$ cat config.mk
export PLATFORM = ihp-sg13g2
export DESIGN_NAME = move_seq_serializer
export DESIGN_NICKNAME = d
export VERILOG_FILES = /design/src/rtl/move_seq_serializer.sv
export SDC_FILE = /design/constraint.sdc
export NUM_CORES = 1
export LEC_CHECK = 0
export BUFFER_PORTS_ARGS = -buffer_cell sg13g2_buf_2
export CORE_ASPECT_RATIO = 1.1
export CORE_UTILIZATION = 59
export CTS_CLUSTER_SIZE = 4
export DETAILED_ROUTE_END_ITERATION = 8
export PLACE_DENSITY = 0.92
export SLEW_MARGIN = 25
export SYNTH_ARGS = -nofsm -noshare
export SYNTH_HDL_FRONTEND = slang
export SYNTH_SLANG_ARGS = --single-unit
export TNS_END_PERCENT = 1
$ cat constraint.sdc
create_clock -name clk -period 2 [get_ports clk]
set_input_delay 0.1 -clock clk [delete_from_list [all_inputs] [get_ports clk]]
set_output_delay 0.1 -clock clk [all_outputs]
set_load 0.02 [all_outputs]
$ cat src/rtl/move_seq_serializer.sv
// move_seq_serializer
//
// Takes one 8-bit block of four 2-bit moves per valid/ready handshake and
// streams the moves out one per cycle, move 0 (bits [1:0]) first. One block
// is held in the current register while a second can be prefetched, so
// back-to-back blocks stream with no bubble. The top two bits of the most
// recently accepted block are returned on restrected to steer the
// generator's next block.
//
// Build option: define MOVE_REPEAT_CHECK_EN to enable the sticky repeat
// detector on repeat_err. Without it, repeat_err is tied to 0.
//
// Ports:
//   clk         in   clock, rising edge
//   rst_n       in   asynchronous active-low reset
//   seq_in      in   [7:0] move block, move k = seq_in[2k+1:2k]
//   seq_valid   in   seq_in valid
//   seq_ready   out  block can be accepted (prefetch slot free)
//   restrected  out  [1:0] bits [7:6] of the last accepted block
//   move        out  [1:0] current move
//   move_valid  out  move is valid
//   move_ready  in   consumer accepts move
//   move_last   out  current move is move 3 of its block
//   blk_cnt     out  [CNT_W-1:0] blocks fully emitted (wrapping)
//   repeat_err  out  sticky: a transferred move equalled the previous one
//
// state    | meaning
// ---------+--------------------------------------------
// ST_EMPTY | nothing held, ready for a block
// ST_RUN   | current block emitting, prefetch slot free
// ST_FULL  | current block emitting, prefetch slot full

module move_seq_serializer #(
    parameter int CNT_W = 16
) (
    input  logic             clk,
    input  logic             rst_n,
    input  logic [7:0]       seq_in,
    input  logic             seq_valid,
    output logic             seq_ready,
    output logic [1:0]       restrected,
    output logic [1:0]       move,
    output logic             move_valid,
    input  logic             move_ready,
    output logic             move_last,
    output logic [CNT_W-1:0] blk_cnt,
    output logic             repeat_err
);

    typedef enum logic [1:0] {
        ST_EMPTY = 2'd0,
        ST_RUN   = 2'd1,
        ST_FULL  = 2'd2
    } state_t;

    state_t           r_state;
    state_t           w_state_nxt;

    logic [7:0]       r_cur;
    logic [7:0]       r_pf;
    logic [1:0]       r_idx;
    logic [1:0]       r_restrected;
    logic [CNT_W-1:0] r_blk_cnt;

    logic             w_cur_full;
    logic             w_pf_full;
    logic             w_accept;
    logic             w_xfer;
    logic             w_last_xfer;
    logic             w_load_cur_in;
    logic             w_load_cur_pf;
    logic             w_load_pf;

    // State register
    always_ff @(posedge clk or negedge rst_n) begin
        if (!rst_n) begin
            r_state <= ST_EMPTY;
        end else begin
            r_state <= w_state_nxt;
        end
    end

    // Next-state logic
    always_comb begin
        w_state_nxt = r_state;
        case (r_state)
            ST_EMPTY: begin
                if (w_accept) w_state_nxt = ST_RUN;
            end
            ST_RUN: begin
                if (w_last_xfer && !w_accept)      w_state_nxt = ST_EMPTY;
                else if (!w_last_xfer && w_accept) w_state_nxt = ST_FULL;
            end
            ST_FULL: begin
                if (w_last_xfer && !w_accept) w_state_nxt = ST_RUN;
            end
            default: w_state_nxt = ST_EMPTY;
        endcase
    end

    // Output / handshake decode; everything here depends on registered state only
    always_comb begin
        w_cur_full = (r_state == ST_RUN) || (r_state == ST_FULL);
        w_pf_full  = (r_state == ST_FULL);
        seq_ready  = !w_pf_full;
        move_valid = w_cur_full;
        move_last  = w_cur_full && (r_idx == 2'd3);
        case (r_idx)
            2'd0:    move = r_cur[1:0];
            2'd1:    move = r_cur[3:2];
            2'd2:    move = r_cur[5:4];
            default: move = r_cur[7:6];
        endcase
    end

    assign w_accept    = seq_valid && seq_ready;
    assign w_xfer      = move_valid && move_ready;
    assign w_last_xfer = w_xfer && (r_idx == 2'd3);

    // A fresh block bypasses the prefetch slot when the current register is
    // empty or is vacating this cycle with nothing waiting behind it.
    assign w_load_cur_in = w_accept && (!w_cur_full || (w_last_xfer && !w_pf_full));
    assign w_load_cur_pf = w_last_xfer && w_pf_full;
    assign w_load_pf     = w_accept && !w_load_cur_in;

    always_ff @(posedge clk or negedge rst_n) begin
        if (!rst_n) begin
            r_cur        <= 8'd0;
            r_pf         <= 8'd0;
            r_idx        <= 2'd0;
            r_restrected <= 2'd0;
            r_blk_cnt    <= '0;
        end else begin
            if (w_load_cur_pf) begin
                r_cur <= r_pf;
            end else if (w_load_cur_in) begin
                r_cur <= seq_in;
            end

            if (w_load_pf) begin
                r_pf <= seq_in;
            end

            if (w_load_cur_pf || w_load_cur_in) begin
                r_idx <= 2'd0;
            end else if (w_xfer) begin
                r_idx <= r_idx + 2'd1;
            end

            if (w_accept) begin
                r_restrected <= seq_in[7:6];
            end

            if (w_last_xfer) begin
                r_blk_cnt <= r_blk_cnt + CNT_W'(1);
            end
        end
    end

    assign restrected = r_restrected;
    assign blk_cnt    = r_blk_cnt;

`ifdef MOVE_REPEAT_CHECK_EN
    logic [1:0] r_prev_move;
    logic       r_has_prev;
    logic       r_repeat_err;

    always_ff @(posedge clk or negedge rst_n) begin
        if (!rst_n) begin
            r_prev_move  <= 2'd0;
            r_has_prev   <= 1'b0;
            r_repeat_err <= 1'b0;
        end else if (w_xfer) begin
            r_prev_move <= move;
            r_has_prev  <= 1'b1;
            if (r_has_prev && (move == r_prev_move)) begin
                r_repeat_err <= 1'b1;
            end
        end
    end

    assign repeat_err = r_repeat_err;
`else
    assign repeat_err = 1'b0;
`endif

endmodule

$ cat ihp-sg13g2_excerpts/config.mk
# Excerpt of ihp-sg13g2/config.mk
# The design's config.mk overrides what is set with ?=.
export DONT_USE_CELLS += \
sg13g2_lgcp_1 \
sg13g2_sighold \
sg13g2_slgcp_1 \
sg13g2_dfrbp_2
export IO_PLACER_V ?= Metal2
export IO_PLACER_H ?= Metal3
export MIN_ROUTING_LAYER    ?= Metal2
export MAX_ROUTING_LAYER    ?= Metal5
$ cat ihp-sg13g2_excerpts/tech.lef
# Excerpt of ihp-sg13g2/lef/sg13g2_tech.lef
LAYER Metal1
  TYPE ROUTING ;
  DIRECTION HORIZONTAL ;
  PITCH 0.42 ;
  WIDTH 0.16 ;
END Metal1
LAYER Metal2
  TYPE ROUTING ;
  DIRECTION VERTICAL ;
  PITCH 0.48 ;
  WIDTH 0.20 ;
END Metal2
LAYER Metal3
  TYPE ROUTING ;
  DIRECTION HORIZONTAL ;
  PITCH 0.42 ;
  WIDTH 0.20 ;
END Metal3
LAYER Metal4
  TYPE ROUTING ;
  DIRECTION VERTICAL ;
  PITCH 0.48 ;
  WIDTH 0.20 ;
END Metal4
LAYER Metal5
  TYPE ROUTING ;
  DIRECTION HORIZONTAL ;
  PITCH 0.42 ;
  WIDTH 0.20 ;
END Metal5
# Excerpt of ihp-sg13g2/lef/sg13g2_stdcell.lef
SITE CoreSite
  CLASS CORE ;
  SIZE 0.48 BY 3.78 ;
END CoreSite
$ cat ihp-sg13g2_excerpts/setRC.tcl
# Excerpt of ihp-sg13g2/setRC.tcl
# kohm/um and pF/um, for estimates until the routed wires are extracted.
set_layer_rc -layer Metal2 -resistance 2.53519E-03 -capacitance 1.69121E-04
set_layer_rc -layer Metal3 -resistance 1.54329E-03 -capacitance 1.82832E-04
set_layer_rc -layer Metal4 -resistance 6.31424E-04 -capacitance 1.66454E-04
set_layer_rc -layer Metal5 -resistance 6.84051E-04 -capacitance 8.57431E-05
set_wire_rc -signal -resistance 2.07259E-03 -capacitance 1.73072E-04
set_wire_rc -clock -resistance 2.48603E-03 -capacitance 1.44812E-04
$ cat ihp-sg13g2_excerpts/cells.lib
/* Excerpt of the cell library that the flow read, with its values unchanged. Cells: for some kinds
   of gate, the type with the most total area after synthesis of the first run. Some cells of the
   worst setup path after layout of the first run are included. Some of that path's arcs have their
   delay table, in full. Of an arc's conditions, only those that set its delay on the path are kept.
   Further tables are examples, with their first few index points only. Other cells, attributes and
   tables are omitted. */
/* ihp-sg13g2/lib/sg13g2_stdcell_typ_1p20V_25C.lib */
library (sg13g2_stdcell_typ_1p20V_25C) {
  delay_model : table_lookup;
  capacitive_load_unit (1,pf);
  leakage_power_unit : "1pW";
  time_unit : "1ns";
  voltage_unit : "1V";
  input_threshold_pct_fall : 50;
  input_threshold_pct_rise : 50;
  nom_temperature : 25;
  nom_voltage : 1.2;
  output_threshold_pct_fall : 50;
  output_threshold_pct_rise : 50;
  slew_lower_threshold_pct_fall : 20;
  slew_lower_threshold_pct_rise : 20;
  slew_upper_threshold_pct_fall : 80;
  slew_upper_threshold_pct_rise : 80;
  operating_conditions (sg13g2_stdcell_typ_1p20V_25C) {
    process : 1;
    temperature : 25;
    voltage : 1.2;
  }
  lu_table_template (TIMING_DELAY_7x7ds1) {
    variable_1 : input_net_transition;
    variable_2 : total_output_net_capacitance;
  }
  power_lut_template (passive_POWER_7x1ds1) {
    variable_1 : input_transition_time;
  }
  cell (sg13g2_a21o_1) {
    area : 12.7008;
    pin (X) {
      direction : "output";
      function : "((A1*A2)+B1)";
      max_capacitance : 0.3;
      timing () {
        related_pin : "A2";
        timing_sense : positive_unate;
        timing_type : combinational;
        when : "!B1";
        cell_fall (TIMING_DELAY_7x7ds1) {
          index_1 ("0.0186, 0.0966, 0.174, 0.3294, 0.6408, 1.263, 2.5074");
          index_2 ("0.001, 0.0234, 0.039, 0.0648, 0.108, 0.18, 0.3");
          values ( \
            "0.100553, 0.165033, 0.201213, 0.259171, 0.355489, 0.515701, 0.782203", \
            "0.131804, 0.196942, 0.23306, 0.291116, 0.387456, 0.548023, 0.814058", \
            "0.153553, 0.220067, 0.256482, 0.31468, 0.411171, 0.57123, 0.837844", \
            "0.18601, 0.25557, 0.292401, 0.350942, 0.447564, 0.607951, 0.87445", \
            "0.229472, 0.306266, 0.343796, 0.40263, 0.499519, 0.660145, 0.926723", \
            "0.282862, 0.371853, 0.412092, 0.472445, 0.56862, 0.728643, 0.996356", \
            "0.351107, 0.459021, 0.503041, 0.567354, 0.664991, 0.826321, 1.09324" \
          );
        }
      }
    }
    pin (A1) {
      direction : "input";
      capacitance : 0.00271758;
      rise_capacitance : 0.00270998;
      fall_capacitance : 0.00272519;
    }
    pin (A2) {
      direction : "input";
      capacitance : 0.00280734;
      rise_capacitance : 0.00285139;
      fall_capacitance : 0.00276328;
    }
    pin (B1) {
      direction : "input";
      capacitance : 0.00263163;
      rise_capacitance : 0.00269596;
      fall_capacitance : 0.00256731;
    }
  }
  cell (sg13g2_and3_1) {
    area : 12.7008;
    pin (X) {
      direction : "output";
      function : "(A*B*C)";
      max_capacitance : 0.3;
      timing () {
        related_pin : "B";
        timing_sense : positive_unate;
        timing_type : combinational;
        cell_rise (TIMING_DELAY_7x7ds1) {
          index_1 ("0.0186, 0.0966, 0.174, 0.3294, 0.6408, 1.263, 2.5074");
          index_2 ("0.001, 0.0234, 0.039, 0.0648, 0.108, 0.18, 0.3");
          values ( \
            "0.0991048, 0.174572, 0.218677, 0.290269, 0.409874, 0.608918, 0.940411", \
            "0.129781, 0.205969, 0.250111, 0.321909, 0.441341, 0.640349, 0.971786", \
            "0.152556, 0.230409, 0.27465, 0.346648, 0.466386, 0.665333, 0.997062", \
            "0.186527, 0.267492, 0.311633, 0.383739, 0.503387, 0.701837, 1.03332", \
            "0.234867, 0.322889, 0.367178, 0.438386, 0.558913, 0.758174, 1.09012", \
            "0.300565, 0.402416, 0.448567, 0.520572, 0.640538, 0.838875, 1.17102", \
            "0.391261, 0.51569, 0.567002, 0.641074, 0.761564, 0.960369, 1.2917" \
          );
        }
      }
    }
    pin (A) {
      direction : "input";
      capacitance : 0.00253572;
      rise_capacitance : 0.0025286;
      fall_capacitance : 0.00254283;
    }
    pin (B) {
      direction : "input";
      capacitance : 0.00251441;
      rise_capacitance : 0.00255653;
      fall_capacitance : 0.00247229;
    }
    pin (C) {
      direction : "input";
      capacitance : 0.00252248;
      rise_capacitance : 0.00257661;
      fall_capacitance : 0.00246835;
    }
  }
  cell (sg13g2_buf_16) {
    area : 45.36;
    cell_leakage_power : 1385.39;
    pin (X) {
      direction : "output";
      function : "A";
      max_capacitance : 4.8;
    }
    pin (A) {
      direction : "input";
      capacitance : 0.0170499;
      rise_capacitance : 0.0173358;
      fall_capacitance : 0.016764;
    }
  }
  cell (sg13g2_dfrbpq_1) {
    area : 48.9888;
    cell_leakage_power : 510.516;
    pin (Q) {
      direction : "output";
      function : "IQ";
      max_capacitance : 0.3;
    }
    pin (CLK) {
      direction : "input";
      capacitance : 0.00276968;
      rise_capacitance : 0.00296935;
      fall_capacitance : 0.00253673;
      internal_power () {
        rise_power (passive_POWER_7x1ds1) {
          index_1 ("0.0186, 0.0966");
          values ( \
            "0.0110468, 0.0106605" \
          );
        }
      }
    }
    pin (D) {
      direction : "input";
      capacitance : 0.00141962;
      rise_capacitance : 0.00140953;
      fall_capacitance : 0.00142972;
    }
    pin (RESET_B) {
      direction : "input";
      capacitance : 0.00508666;
      rise_capacitance : 0.00509659;
      fall_capacitance : 0.00507838;
    }
    ff (IQ,IQN) {
      clear : "RESET_B'";
      clocked_on : "CLK";
      next_state : "D";
    }
  }
  cell (sg13g2_mux2_1) {
    area : 18.144;
    cell_leakage_power : 246.339;
    pin (X) {
      direction : "output";
      function : "(!S*A0)+(S*A1)";
      max_capacitance : 0.3;
    }
    pin (A0) {
      direction : "input";
      capacitance : 0.00278055;
      rise_capacitance : 0.00282301;
      fall_capacitance : 0.00273808;
    }
    pin (A1) {
      direction : "input";
      capacitance : 0.00288461;
      rise_capacitance : 0.0029269;
      fall_capacitance : 0.00284232;
    }
    pin (S) {
      direction : "input";
      capacitance : 0.00505031;
      rise_capacitance : 0.00509659;
      fall_capacitance : 0.00500403;
    }
  }
  cell (sg13g2_nand3_1) {
    area : 9.072;
    cell_leakage_power : 87.1848;
    pin (Y) {
      direction : "output";
      function : "!(A*B*C)";
      max_capacitance : 0.3;
    }
    pin (A) {
      direction : "input";
      capacitance : 0.00287977;
      rise_capacitance : 0.00291574;
      fall_capacitance : 0.0028438;
    }
    pin (B) {
      direction : "input";
      capacitance : 0.00300949;
      rise_capacitance : 0.00311491;
      fall_capacitance : 0.00290407;
    }
    pin (C) {
      direction : "input";
      capacitance : 0.00297917;
      rise_capacitance : 0.00310025;
      fall_capacitance : 0.00285809;
    }
  }
  cell (sg13g2_xnor2_1) {
    area : 14.5152;
    cell_leakage_power : 194.767;
    pin (Y) {
      direction : "output";
      function : "!(A^B)";
      max_capacitance : 0.3;
    }
    pin (A) {
      direction : "input";
      capacitance : 0.00562179;
      rise_capacitance : 0.00565498;
      fall_capacitance : 0.0055886;
    }
    pin (B) {
      direction : "input";
      capacitance : 0.00508831;
      rise_capacitance : 0.00510961;
      fall_capacitance : 0.00506701;
    }
  }
}
### Word-level counts from Yosys, hierarchy flattened

Index checks and enable logic that the tools add are counted.
W data, S select, Z words.

| operators by class | value |
|---|---|
| $add $sub $neg | 2 |
| reductions and logical operators | 23 |
| muxes and demuxes | 10 |
| equal/unequal tests | 8 |

Operators with widths:

| cell | count |
|---|---|
| $add A16 B1 Y16 const B | 1 |
| $mux W8 | 2 |
| $mux W2 | 6 |
| $pmux W2 S3 | 2 |
| $logic_and A1 B1 Y1 | 10 |
| $eq A2 B2 Y1 const B | 3 |
| $logic_not A1 Y1 | 5 |
| $eq A2 B1 Y1 const B | 2 |
| $logic_not A2 Y1 | 2 |
| $reduce_bool A2 Y1 | 2 |
| $logic_or A1 B1 Y1 | 3 |
| $ne A3 B3 Y1 const B | 1 |
| $reduce_and A3 Y1 | 1 |
| $add A2 B1 Y2 const B | 1 |
| $ne A2 B1 Y1 const B | 1 |
| $ne A2 B2 Y1 const B | 1 |

| storage, ports and cells | value |
|---|---|
| bits in registers | 38 |
| word-level logic and storage cells | 49 |
| input port bits | 12 |

### Longest topological paths before layout

Gate-level depths: netlist of the first run.

| depth | value |
|---|---|
| depth after elaboration | 9 |
| mapped depth | 7 |

### Least setup slack after synthesis of the first run

OpenSTA, ideal clock, no wires.

| path | value |
|---|---|
| path kind | register to register |
| start point | register r_state[1] |
| end point | register r_cur[0] |
| path buffers | 0 |
| data arrival time | 0.963 ns |
| data required time | 1.878 ns |
| library setup time | 0.122 ns |
| setup slack | 0.916 ns |
| cell stages (with the launch flop) | 5 |
| cells stage by stage | dfrbpq_1 nand2b_1 nor2_2 mux2_1 mux2_1 |

RTL lines:

| item | RTL line | RTL |
|---|---|---|
| from (decl) | 56 | `state_t r_state;` |
| from (signal assigned) | 79 | `r_state <= w_state_nxt;` |
| $eq A2 B2 Y1 (*) | 104 | `w_pf_full = (r_state == ST_FULL);` |
| $logic_not A1 Y1 (*) | 105 | `seq_ready = !w_pf_full;` |
| named net seq_ready | 40 | `output logic seq_ready,` |
| $logic_and A1 B1 Y1 | 122 | `assign w_load_cur_in = w_accept && (!w_cur_full \|\| (w_last_xfer && !w_pf_full));` |
| $logic_or A1 B1 Y1 | 122 |  |
| $logic_and A1 B1 Y1 (*) | 122 |  |
| $reduce_bool A2 Y1 (no line) (*) | n/a |  |
| to (signal assigned) | 135 | `r_cur <= r_pf;` |
| to (signal assigned) | 137 | `r_cur <= seq_in;` |
| to (decl) | 59 | `logic [7:0] r_cur;` |

Mark *: on every way through the listed nets, which the timed path passes. The rest lies on a longest branch.
A chain may end at the register's enable or synchronous reset.

### Final worst setup path of the first run

| path | value |
|---|---|
| start point | register r_idx[1] |
| end point | register r_cur[7] |

| on the way | value |
|---|---|
| longest elaborated chain between the ends | 6 |

RTL lines:

| item | RTL line | RTL |
|---|---|---|
| from (decl) | 61 | `logic [1:0] r_idx;` |
| from (signal assigned) | 147 | `r_idx <= r_idx + 2'd1;` |
| $eq A2 B2 Y1 (*) | 118 | `assign w_last_xfer = w_xfer && (r_idx == 2'd3);` |
| $logic_and A1 B1 Y1 (*) | 118 |  |
| $logic_and A1 B1 Y1 | 122 |  |
| $logic_or A1 B1 Y1 | 122 |  |
| $logic_and A1 B1 Y1 | 122 |  |
| $reduce_bool A2 Y1 (no line) | n/a |  |

Every way passes the cells marked *; elsewhere a longest branch is shown, timed or not.

### Cells and area after synthesis of the first run, for the excerpt's cell types

Cells by type:

| cell type | count | total area (sq um) |
|---|---|---|
| dfrbpq_1 | 38 | 1861.6 |
| mux2_1 | 26 | 471.7 |
| xnor2_1 | 17 | 246.8 |
| nand3_1 | 11 | 99.8 |
| buf_16 | 1 | 45.4 |
| and3_1 | 3 | 38.1 |
| a21o_1 | 2 | 25.4 |
| types not in the excerpt (22) | 47 | 513.5 |
| all cells | 145 | 3302.2 |

### Worst setup path after layout of the first run, arc by arc

With extracted wires. A load is pins plus wire; the timer also models wire resistance, so a delay can differ from the table's value at that load.

| launch | value |
|---|---|
| path kind | register to register |
| clock arrival at the launching flip-flop | 0.2215 ns |

Arc by arc:

| cell type | arc | edges | input wire delay (ns) | input slew (ns) | fanout | load capacitance (pF) | arc delay (ns) | output arrival (ns) |
|---|---|---|---|---|---|---|---|---|
| dfrbpq_1 | CLK to Q | rise to rise | 0.0000 | 0.0430 | 7 | 0.0493 | 0.3051 | 0.5266 |
| and3_1 | B to X | rise to rise | 0.0007 | 0.2044 | 6 | 0.0259 | 0.2446 | 0.7719 |
| o21ai_1 | A2 to Y | rise to fall | 0.0004 | 0.1178 | 1 | 0.0066 | 0.0935 | 0.8658 |
| a21o_1 | A2 to X | fall to fall | 0.0001 | 0.0671 | 3 | 0.0126 | 0.1537 | 1.0195 |
| buf_1 | A to X | fall to fall | 0.0001 | 0.0548 | 8 | 0.0507 | 0.1838 | 1.2034 |
| mux2_1 | S to X | fall to rise | 0.0008 | 0.1611 | 1 | 0.0046 | 0.1774 | 1.3816 |

| at the end point | value |
|---|---|
| data arrival time | 1.3817 ns |
| data required time | 2.1062 ns |
| setup slack | 0.7246 ns |

==> results of run 1 <==
-- layer usage --
layer / vias up / share of wire [%]
Metal2: 504 / 55
Metal3: 13 / 43
Metal1: 623 / -
Metal5: - / 0
Metal4: 0 / 1.2
-- synth_stat cells (all sizes together) --
cell type,number,area (sq um)
dfrbpq,38,1860
mux2,26,472
nand4,3,32.7
nand3b,1,12.7
mux4,2,76.2
nand2,12,87.1
and4,1,14.5
nand3,11,99.8
nor2b,1,9.07
o21ai,3,27.2
tielo,1,7.26
nor3,3,34.5
a21o,2,25.4
buf,6,107
xor2,2,29.0
inv,3,16.3
or2,1,9.07
nand2b,1,9.07
and2,4,36.3
and3,3,38.1
nor2,1,10.9
a21oi,2,18.1
xnor2,17,247
nor4,1,21.8
-- per-stage QoR --
step / setup slack [ns] / total power, mW / hold WS [ns] / util [%] / cells
floorplan: 0.916 / 1.85 / 0.197 / - / 145
global placement: 0.837 / 1.94 / 0.272 / 66.0 / 179
detailed placement: 0.770 / 1.96 / 0.272 / 66.0 / 179
CTS: 0.726 / 2.30 / 0.0676 / 68.7 / 190
global route: 0.618 / 2.39 / 0.0549 / 68.7 / 190
finish: 0.725 / 2.28 / 0.0770 / 68.7 / 190
-- cells by family (layout without fill, tap and decap cells) --
| family | after synthesis | count (layout) | synth area share [%] |
|---|---|---|---|
| other | 1 | 1 | 0.220 |
| buffers and inverters | 9 | 54 | 3.74 |
| xor gates and xnor gates | 19 | 19 | 8.35 |
| muxes | 28 | 28 | 16.6 |
| DFF | 38 | 38 | 56.4 |
| AOI/OAI and AO/OA | 7 | 7 | 2.14 |
| and+or+nand+nor | 43 | 43 | 12.6 |
-- layout make-up --
type	count	share of cell area, %
flip-flops and latches	38	50.5
repair buffers	40	9.54
clock inverters	2	0.295
clock buffers	9	3.54
multi-input cells	97	35.5
tie cells	1	0.197
inverters	3	0.443
-- final timing paths --
kind	to	slack, ns
setup / recovery	r_cur[7]	0.72
hold / removal	r_pf[2]	0.08
setup reg to reg	r_cur[7]	0.72
hold reg to reg	blk_cnt[15]	0.28
max in group asynchronous	blk_cnt[3]	1.39
min in group asynchronous	r_pf[4]	0.11
-- flip-flops by register name, summed over array words and instances, names as in the netlist --
register    cells
blk_cnt        16
r_cur           8
r_idx           2
r_pf            8
r_state         2
restrected      2
-- power by group through the flow --
stage | clock network (mW) | registers, mW | logic (mW)
6_report | 0.336 | 1.44 | 0.498
3_3_place_gp | 0 | 1.45 | 0.488
4_1_cts | 0.345 | 1.45 | 0.507
2_1_floorplan | 0 | 1.43 | 0.422
5_1_grt | 0.374 | 1.47 | 0.548
3_5_place_dp | 0 | 1.46 | 0.502
-- critical path, stage by stage (launching register included) --
cell      delay (ns)
dfrbpq_1        0.31
and3_1          0.24
o21ai_1         0.09
a21o_1          0.15
buf_1           0.18
mux2_1          0.18
==> impl_metrics.yaml, run 1 <==
run_status:
  status: "complete, no violations"
floorplanning:
  tap-cell-count: 0
  dieHeight_um: 113
  initial_core_util_pct: 61.5
  ioPinCount: 36
  die_area_sq_um: 12100
  core_area_sq_um: 5370
  rows: 20
  die_width_um: 106
cells_and_area:
  design_area_sq_um: 3690
  antennaDiodeCount: 0
  nets: 202
  multi_input_area_sq_um: 1310
  area_growth_pct: 11.7
  layout_common_cells: "dfrbpq_1 (38), buf_2 (34), mux2_1 (26)"
  drive_above_1_share_pct: 24.2
  regArea_sq_um: 1860
  final_common_cell: "dfrbpq_1"
  fillers: 235
critical_path:
  startpoint_type: "flip-flop"
  worstPathMaxFanout: 8
  setup.worst_path.class: "flip-flop to flip-flop"
  r2r_start: "r_idx[1]"
  end_kind: "flip-flop"
  critPathLaunch: "r_idx[1]"
  worstPathRequired_ns: 2.11
  crit_arrival_ns: 1.38
  reg2reg_depth: 5
grt:
  metal4_usage_pct: 0.202
  globalRoute.busiestLayer: "Metal2"
  grt_use_total_pct: 6.43
  antenna_found_initial: 0
  grt_use_metal3_pct: 9.98
  grt_pass1_vias: 1264
  grtUsagemetal2_pct: 16.3
  grt_max_degree: 9
  grt_pass1_wl_mm: 8.17
  overflow: 0
cts:
  htree_levels: 3
  clk_latency_ns: 0.22
  cts_root_buf: "buf_4"
  postCtsHoldBufs: 0
  cts_tree: "done"
  cts_setup_buffers: 0
  cts.clk_slew.worst_paths_ns: 0.04
  post_cts_resized: 0
  cts_buffer_depth: 2
  cts_buffers: 9
  cts_sinks: 38
sta:
  hold_viol_final: 0
  rsz0062_at_grt: "no"
  setup_violations: 0
  worst_pin_slew_ns: 0.456
  drv_fanout: 0
  setup-tns-final_ns: 0
  max_freq_ghz: 0.784
  finClkSkew_ns: 0.00415
  period_needed_ns: 1.28
  relSlewSlack_pct: 81.8
  finalCritPeriodShare_pct: 63.8
  maxSlewViolCount: 0
drt:
  wl_mm: 5.06
  vias: 1140
  drcViolationCount: 0
  drt-metal2-wl_mm: 2.80
  detail-route-antenna-nets: 0
  dr_wl_metal3_mm: 2.20
  first_pass_iters: 4
  routed-wl-metal4_um: 63
  via_per_inst: 6.00
  wire_per_inst_um: 26.6
  drtIter0Drc: 55
power:
  powerDensity_nw_per_um2: 618
  combPwrFrac_pct: 21.9
  power.share.sequential_pct: 63.4
  internal-power_mw: 1.78
  pwr-share-clk_pct: 14.7
  power.leakage_nw: 130
  switching_power_uw: 498
  switching_share_pct: 21.9
  irDropWorstVdd_uv: 3890
run:
  drv_cap: 0
hold_path:
  min_from: "seq_in[2]"
  whs_path_depth: 2
  min_path_type: "input port to flip-flop"
synth:
  avgSynthCellArea_sq_um: 22.8
  yosysWarnings: 1
  synthCells: 145
  yosysUniqueCellTypes: 29
  syn-num-nets: 157
  yosysSeqAreaShare_pct: 56.4
  ys_seq_elements: 38
  syn_area_sq_um: 3300
placed_design:
  dpl_cell_area_sq_um: 3550
  gp_congestion: 0.482
  io_buffers: 34
  hpwl_mm: 3.92
(Power assumes the default switching activity.)
==> run 2, diff against run 1 <==
Settings changed: ABC_AREA set to 1, CORE_UTILIZATION 59 to 54, PLACE_DENSITY 0.92 to 0.86.
Clock period 2 ns to 1.21 ns, I/O delays scaled along.
==> run 2 against run 1 <==
The flow now finishes with violations (setup timing); hold slack lost 0.045 ns; via count grew 28%; final cell count grew 43%; first-iteration DRC count grew 75%; non-clock buffer count grew 37; sequential power grew 60%; die area grew 3.0%; maximum frequency grew 2.1%; largest cell class unchanged; cell area grew 7.0%; register-to-register slack lost 0.76 ns; wire length grew 12%.
==> impl_metrics.yaml, run 2 <==
run_status:
  status: "finished, violations left"
  violations: "setup timing"
critical_path:
  path_cells: "nand2_2 -> nor2_2 -> nand3_1 -> nor2_2 -> nand4_1 -> nor3_2 -> nand3_1 -> xnor2_1"
  cp_slowest_cell: "dfrbpq_1"
  end_kind: "flip-flop"
  r2r_start: "blk_cnt[2]"
  r2r_end: "blk_cnt[14]"
  max_stage_delay_ns: 0.19
  startpoint_type: "flip-flop"
  worstPathMaxFanout: 3
  reg2reg_setup_slack_ns: -0.04
  worstPathRequired_ns: 1.31
  path_buf_inv: 0
  critPathTopFamily: "simple AND/OR/NAND/NOR gates"
  setup.worst_path.class: "flip-flop to flip-flop"
  crit_arrival_ns: 1.35
  reg2reg_depth: 8
cells_and_area:
  design_area_sq_um: 3950
  final_common_cell: "buf_2"
  layout_common_cells: "buf_2 (39), buf_1 (35), dfrbpq_1 (33)"
  drive_above_1_share_pct: 24.7
  nets: 283
  largest_register_ffs: 16
  stdcell_count: 271
  antennaDiodeCount: 0
  area_growth_pct: 25.1
sta:
  setup_violations: 3
  finClkSkew_ns: 0.00503
  worst_pin_slew_ns: 0.217
  maxSlewViolCount: 0
  finalCritPeriodShare_pct: 103
  max_freq_ghz: 0.800
  rsz0062_at_grt: "yes"
  fin_ws_ns: -0.0395
  hold_viol_final: 0
  relSlewSlack_pct: 91.4
  drv_fanout: 0
  setup-tns-final_ns: -0.0660
  period_needed_ns: 1.25
synth:
  yosysMostFrequentCell: "dfrbpq_1"
  yosysWarnings: 1
  yosysTopAreaCell: "dfrbpq_1"
  synthTopCellsByCount: "dfrbpq_1 (38), nor2_1 (32), nand2_1 (24)"
  yosysUniqueCellTypes: 19
  ys_seq_elements: 38
  synth_top_area_share_pct: 59.0
  yosysSeqAreaShare_pct: 59.0
  syn_area_sq_um: 3160
  netlist_top_cells_area: "dfrbpq_1 (59%), nor2_1 (7.4%), a21oi_1 (6.0%)"
  synth_ff_type: "dfrbpq_1"
  avgSynthCellArea_sq_um: 16.8
  synthCells: 188
  syn-num-nets: 200
cts:
  cts_root_buf: "buf_4"
  cts_buffers: 9
  postCtsHoldBufs: 0
  cts_sinks: 38
  clk_latency_ns: 0.22
  cts_buffer_depth: 2
  htree_levels: 3
  cts.clk_slew.worst_paths_ns: 0.04
  cts_tree: "done"
floorplanning:
  core_area_sq_um: 5480
  die_area_sq_um: 12400
  tap-cell-count: 0
  initial_core_util_pct: 57.6
  die_width_um: 108
  ioPinCount: 36
  rows: 20
  dieHeight_um: 115
drt:
  first_pass_iters: 4
  detail-route-antenna-nets: 0
  vias: 1462
  drtIter0Drc: 96
  wl_mm: 5.65
  wire_per_inst_um: 20.8
  via_per_inst: 5.39
  drcViolationCount: 0
hold_path:
  min_path_type: "input port to flip-flop"
  whs_path_depth: 3
  hold-path-endpoint: "r_pf[5]"
  min_from: "seq_in[5]"
power:
  switching_share_pct: 24.4
  power_mw: 3.75
  pwr-share-clk_pct: 14.5
  switching_power_uw: 916
  combPwrFrac_pct: 23.8
  powerDensity_nw_per_um2: 950
  power.leakage_nw: 122
  irDropWorstVdd_uv: 7380
  power.share.sequential_pct: 61.7
  internal-power_mw: 2.83
grt:
  grt_max_degree: 9
  grt_use_total_pct: 6.64
  grt_pass1_vias: 1487
  grt_pass1_wl_mm: 8.75
  antenna_found_initial: 0
  overflow: 0
placed_design:
  io_buffers: 34
  gp_congestion: 0.487
  hpwl_mm: 4.25
  dp_cells: 248
  dpl_cell_area_sq_um: 3670
run:
  drv_cap: 0
run 2: worst max-delay path by stage:
stage                     from     endpoint  slack [ns]  cells past startpoint
floorplan           r_state[0]  blk_cnt[14]       -0.18                      8
global placement    blk_cnt[2]  blk_cnt[11]       0.009                      9
detailed placement  blk_cnt[2]  blk_cnt[11]       -0.07                      9
CTS                 r_state[1]  blk_cnt[14]       0.007                      7
global route        blk_cnt[2]  blk_cnt[14]       -0.11                      8
finish              blk_cnt[2]  blk_cnt[14]       -0.04                      8
run 2: cells by family (layout without fill, tap and decap cells):
| kind of cell | count (synthesis) | after routing | share of synthesized area [%] |
|---|---|---|---|
| xor gates and xnor gates | 17 | 17 | 7.82 |
| AOI/OAI and AO/OA | 33 | 33 | 9.60 |
| other | 1 | 1 | 0.230 |
| buffers and inverters | 26 | 109 | 5.06 |
| DFF | 38 | 38 | 59.0 |
| and+or+nand+nor | 73 | 73 | 18.3 |
run 2: routing by layer:
metal	track usage [%]	routed length (um)	vias to the layer above	part of all wire, %
Metal3	9.21	2180	37	39
Metal2	18.5	3270	632	58
Metal5	0	0	-	0
Metal1	-	-	793	-
Metal4	0	192	0	3.4
run 2: timing repair:
action	4_1_cts	5_1_grt
endpoints found under the setup margin	14	21
gates resized for setup	8	11
setup buffers	5	7
pin swaps	3	9
run 2: worst reg2reg max path: stages (launching register included):
cell	delay (ns)
dfrbpq_1	0.19
nand2_2	0.06
nor2_2	0.07
nand3_1	0.13
nor2_2	0.10
nand4_1	0.16
nor3_2	0.14
nand3_1	0.16
xnor2_1	0.12
run 2: per-stage QoR:
| stage | hold slack [ns] | setup WS (ns) | utilization, % |
|---|---|---|---|
| floorplan | 0.158 | -0.179 | - |
| global placement | 0.252 | 0.00855 | 66.9 |
| detailed placement | 0.257 | -0.0698 | 66.9 |
| CTS | 0.0228 | 0.00692 | 70.5 |
| global route | 0.0289 | -0.106 | 72.0 |
| finish | 0.0322 | -0.0395 | 72.0 |
run 2: final cells by class:
class,count,area (sq um)
Multi-Input combinational cell,123,1150
Clock inverter,2,10.9
Timing Repair Buffer,77,660
Sequential cell,38,1870
Inverter,21,116
Tie cell,1,7.26
Fill cell,246,1530
Clock buffer,9,131
run 2: power by group through the flow:
stage	Clock (mW)	Combinational, mW	Sequential [mW]
after detailed placement	0	0.856	2.32
after CTS	0.551	0.870	2.30
after global routing	0.600	1.02	2.33
after floorplan	0	0.484	2.34
final	0.543	0.894	2.31
after global placement	0	0.831	2.31
==> run 3, diff against run 2 <==
--- a/constraint.sdc
+++ b/constraint.sdc
@@ -3,2 +3,2 @@
 set_output_delay 0.0605 -clock clk [all_outputs]
-set_load 0.02 [all_outputs]
+set_load 0.005 [all_outputs]
==> run 3 against run 2 <==
First-iteration DRC count decreased by 22%; utilization decreased by 0.96 points; critical path type unchanged; the flow still finishes with violations (setup timing); non-clock buffer count down 10; wire length is 4.7% lower; critical path depth unchanged; flip-flop and latch count stayed put.
==> impl_metrics.yaml, run 3 (synthesis results as in run 2) <==
run_status:
  status: "finished, violations left"
  violations: "setup timing"
drt:
  first_pass_iters: 4
  detail-route-antenna-nets: 0
  vias: 1412
  drtIter0Drc: 75
  drcViolationCount: 0
  wl_mm: 5.38
  wire_per_inst_um: 20.6
  via_per_inst: 5.41
sta:
  period_needed_ns: 1.22
  finClkSkew_ns: 0.00516
  hold_viol_final: 0
  max_freq_ghz: 0.819
  rsz0062_at_grt: "yes"
  finalCritPeriodShare_pct: 101
  drv_fanout: 0
  relSlewSlack_pct: 91.2
  worst_pin_slew_ns: 0.220
  setup_violations: 1
  fin_ws_ns: -0.0113
  maxSlewViolCount: 0
  setup-tns-final_ns: -0.0113
critical_path:
  critPathLaunch: "blk_cnt[1]"
  r2r_start: "blk_cnt[1]"
  worstPathRequired_ns: 1.32
  startpoint_type: "flip-flop"
  crit_arrival_ns: 1.33
  path_cells: "nand2_2 -> nor2_2 -> nand3_1 -> nor2_2 -> nand4_1 -> nor3_2 -> nand3_1 -> xnor2_1"
  max_stage_delay_ns: 0.20
  cp_slowest_cell: "dfrbpq_1"
  end_kind: "flip-flop"
  worstPathMaxFanout: 3
  path_buf_inv: 0
  critPathTopFamily: "simple AND/OR/NAND/NOR gates"
  setup.worst_path.class: "flip-flop to flip-flop"
grt:
  overflow: 0
  antenna_found_initial: 0
  grt_pass1_wl_mm: 8.62
  grt_pass1_vias: 1452
  grt_max_degree: 9
  grt_use_total_pct: 6.58
cells_and_area:
  final_common_cell: "buf_2"
  largest_register_ffs: 16
  drive_above_1_share_pct: 26.4
  layout_common_cells: "buf_2 (39), dfrbpq_1 (34), nor2_1 (29)"
  antennaDiodeCount: 0
  regArea_sq_um: 1870
  multi_input_area_sq_um: 1160
  area_growth_pct: 23.4
  fillers: 256
  nets: 273
  design_area_sq_um: 3890
placed_design:
  hpwl_mm: 4.13
  place_ws_ns: -0.0681
  dpl_cell_area_sq_um: 3660
  io_buffers: 34
  gp_congestion: 0.480
floorplanning:
  dieHeight_um: 115
  die_width_um: 108
  rows: 20
  ioPinCount: 36
  core_area_sq_um: 5480
  die_area_sq_um: 12400
  tap-cell-count: 0
  initial_core_util_pct: 57.6
cts:
  cts.clk_slew.worst_paths_ns: 0.04
  clk_latency_ns: 0.23
  cts_root_buf: "buf_4"
  postCtsHoldBufs: 0
  cts_tree: "done"
  cts_sinks: 38
  cts_buffers: 9
  htree_levels: 3
  cts_buffer_depth: 2
hold_path:
  min_from: "seq_in[0]"
  min_path_type: "input port to flip-flop"
power:
  powerDensity_nw_per_um2: 939
  power.leakage_nw: 124
  irDropWorstVdd_uv: 13300
run:
  drv_cap: 0
[run 3: worst min-delay path, delay by kind of cell]
kind,cells,cell delay [ns]
AOI/OAI and AO/OA,1,0.06
buffers and inverters,2,0.10
[run 3: power breakdown]
part | switching (mW) | internal [mW] | total, mW
Combinational | 0.434 | 0.360 | 0.794
Clock | 0.274 | 0.277 | 0.551
Sequential | 0.122 | 2.19 | 2.31
[run 3: final cells by class]
| class | count | area share [%] |
|---|---|---|
| Sequential cell | 38 | 48.0 |
| Multi-Input combinational cell | 123 | 29.9 |
| Timing Repair Buffer | 67 | 15.3 |
| Clock buffer | 9 | 3.36 |
| Inverter | 21 | 2.98 |
| Clock inverter | 2 | 0.280 |
| Tie cell | 1 | 0.186 |
[run 3: per-stage QoR]
step                      instances  util, %  total power, mW  hold WS [ns]
after floorplan                 188        -             2.73         0.158
after global routing            261     71.1             3.86        0.0176
final                           261     71.1             3.66        0.0308
after CTS                       259     69.9             3.63        0.0247
after global placement          246     66.9             3.04         0.251
after detailed placement        246     66.9             3.08         0.260
[run 3: what timing repair did]
item,4_1_cts,5_1_grt
setup endpoints to repair,14,20
cloned,0,0
pin swaps,1,10
gates resized for setup,4,16
setup buffers,2,2
[run 3: routing by layer]
metal	global-route usage (%)	wire length (um)	vias to the layer above
Metal4	0.118	84	0
Metal1	-	-	775
Metal3	9.15	2070	18
Metal5	0	0	-
Metal2	18.2	3230	619
[run 3: final timing paths]
check	cells past startpoint	slack (ns)	endpoint
setup / recovery	8	-0.01	blk_cnt[14]
hold / removal	3	0.03	r_pf[0]
setup reg to reg	8	-0.01	blk_cnt[14]
hold reg to reg	1	0.29	blk_cnt[15]
max in group asynchronous	2	0.87	blk_cnt[8]
min in group asynchronous	1	0.05	r_pf[0]
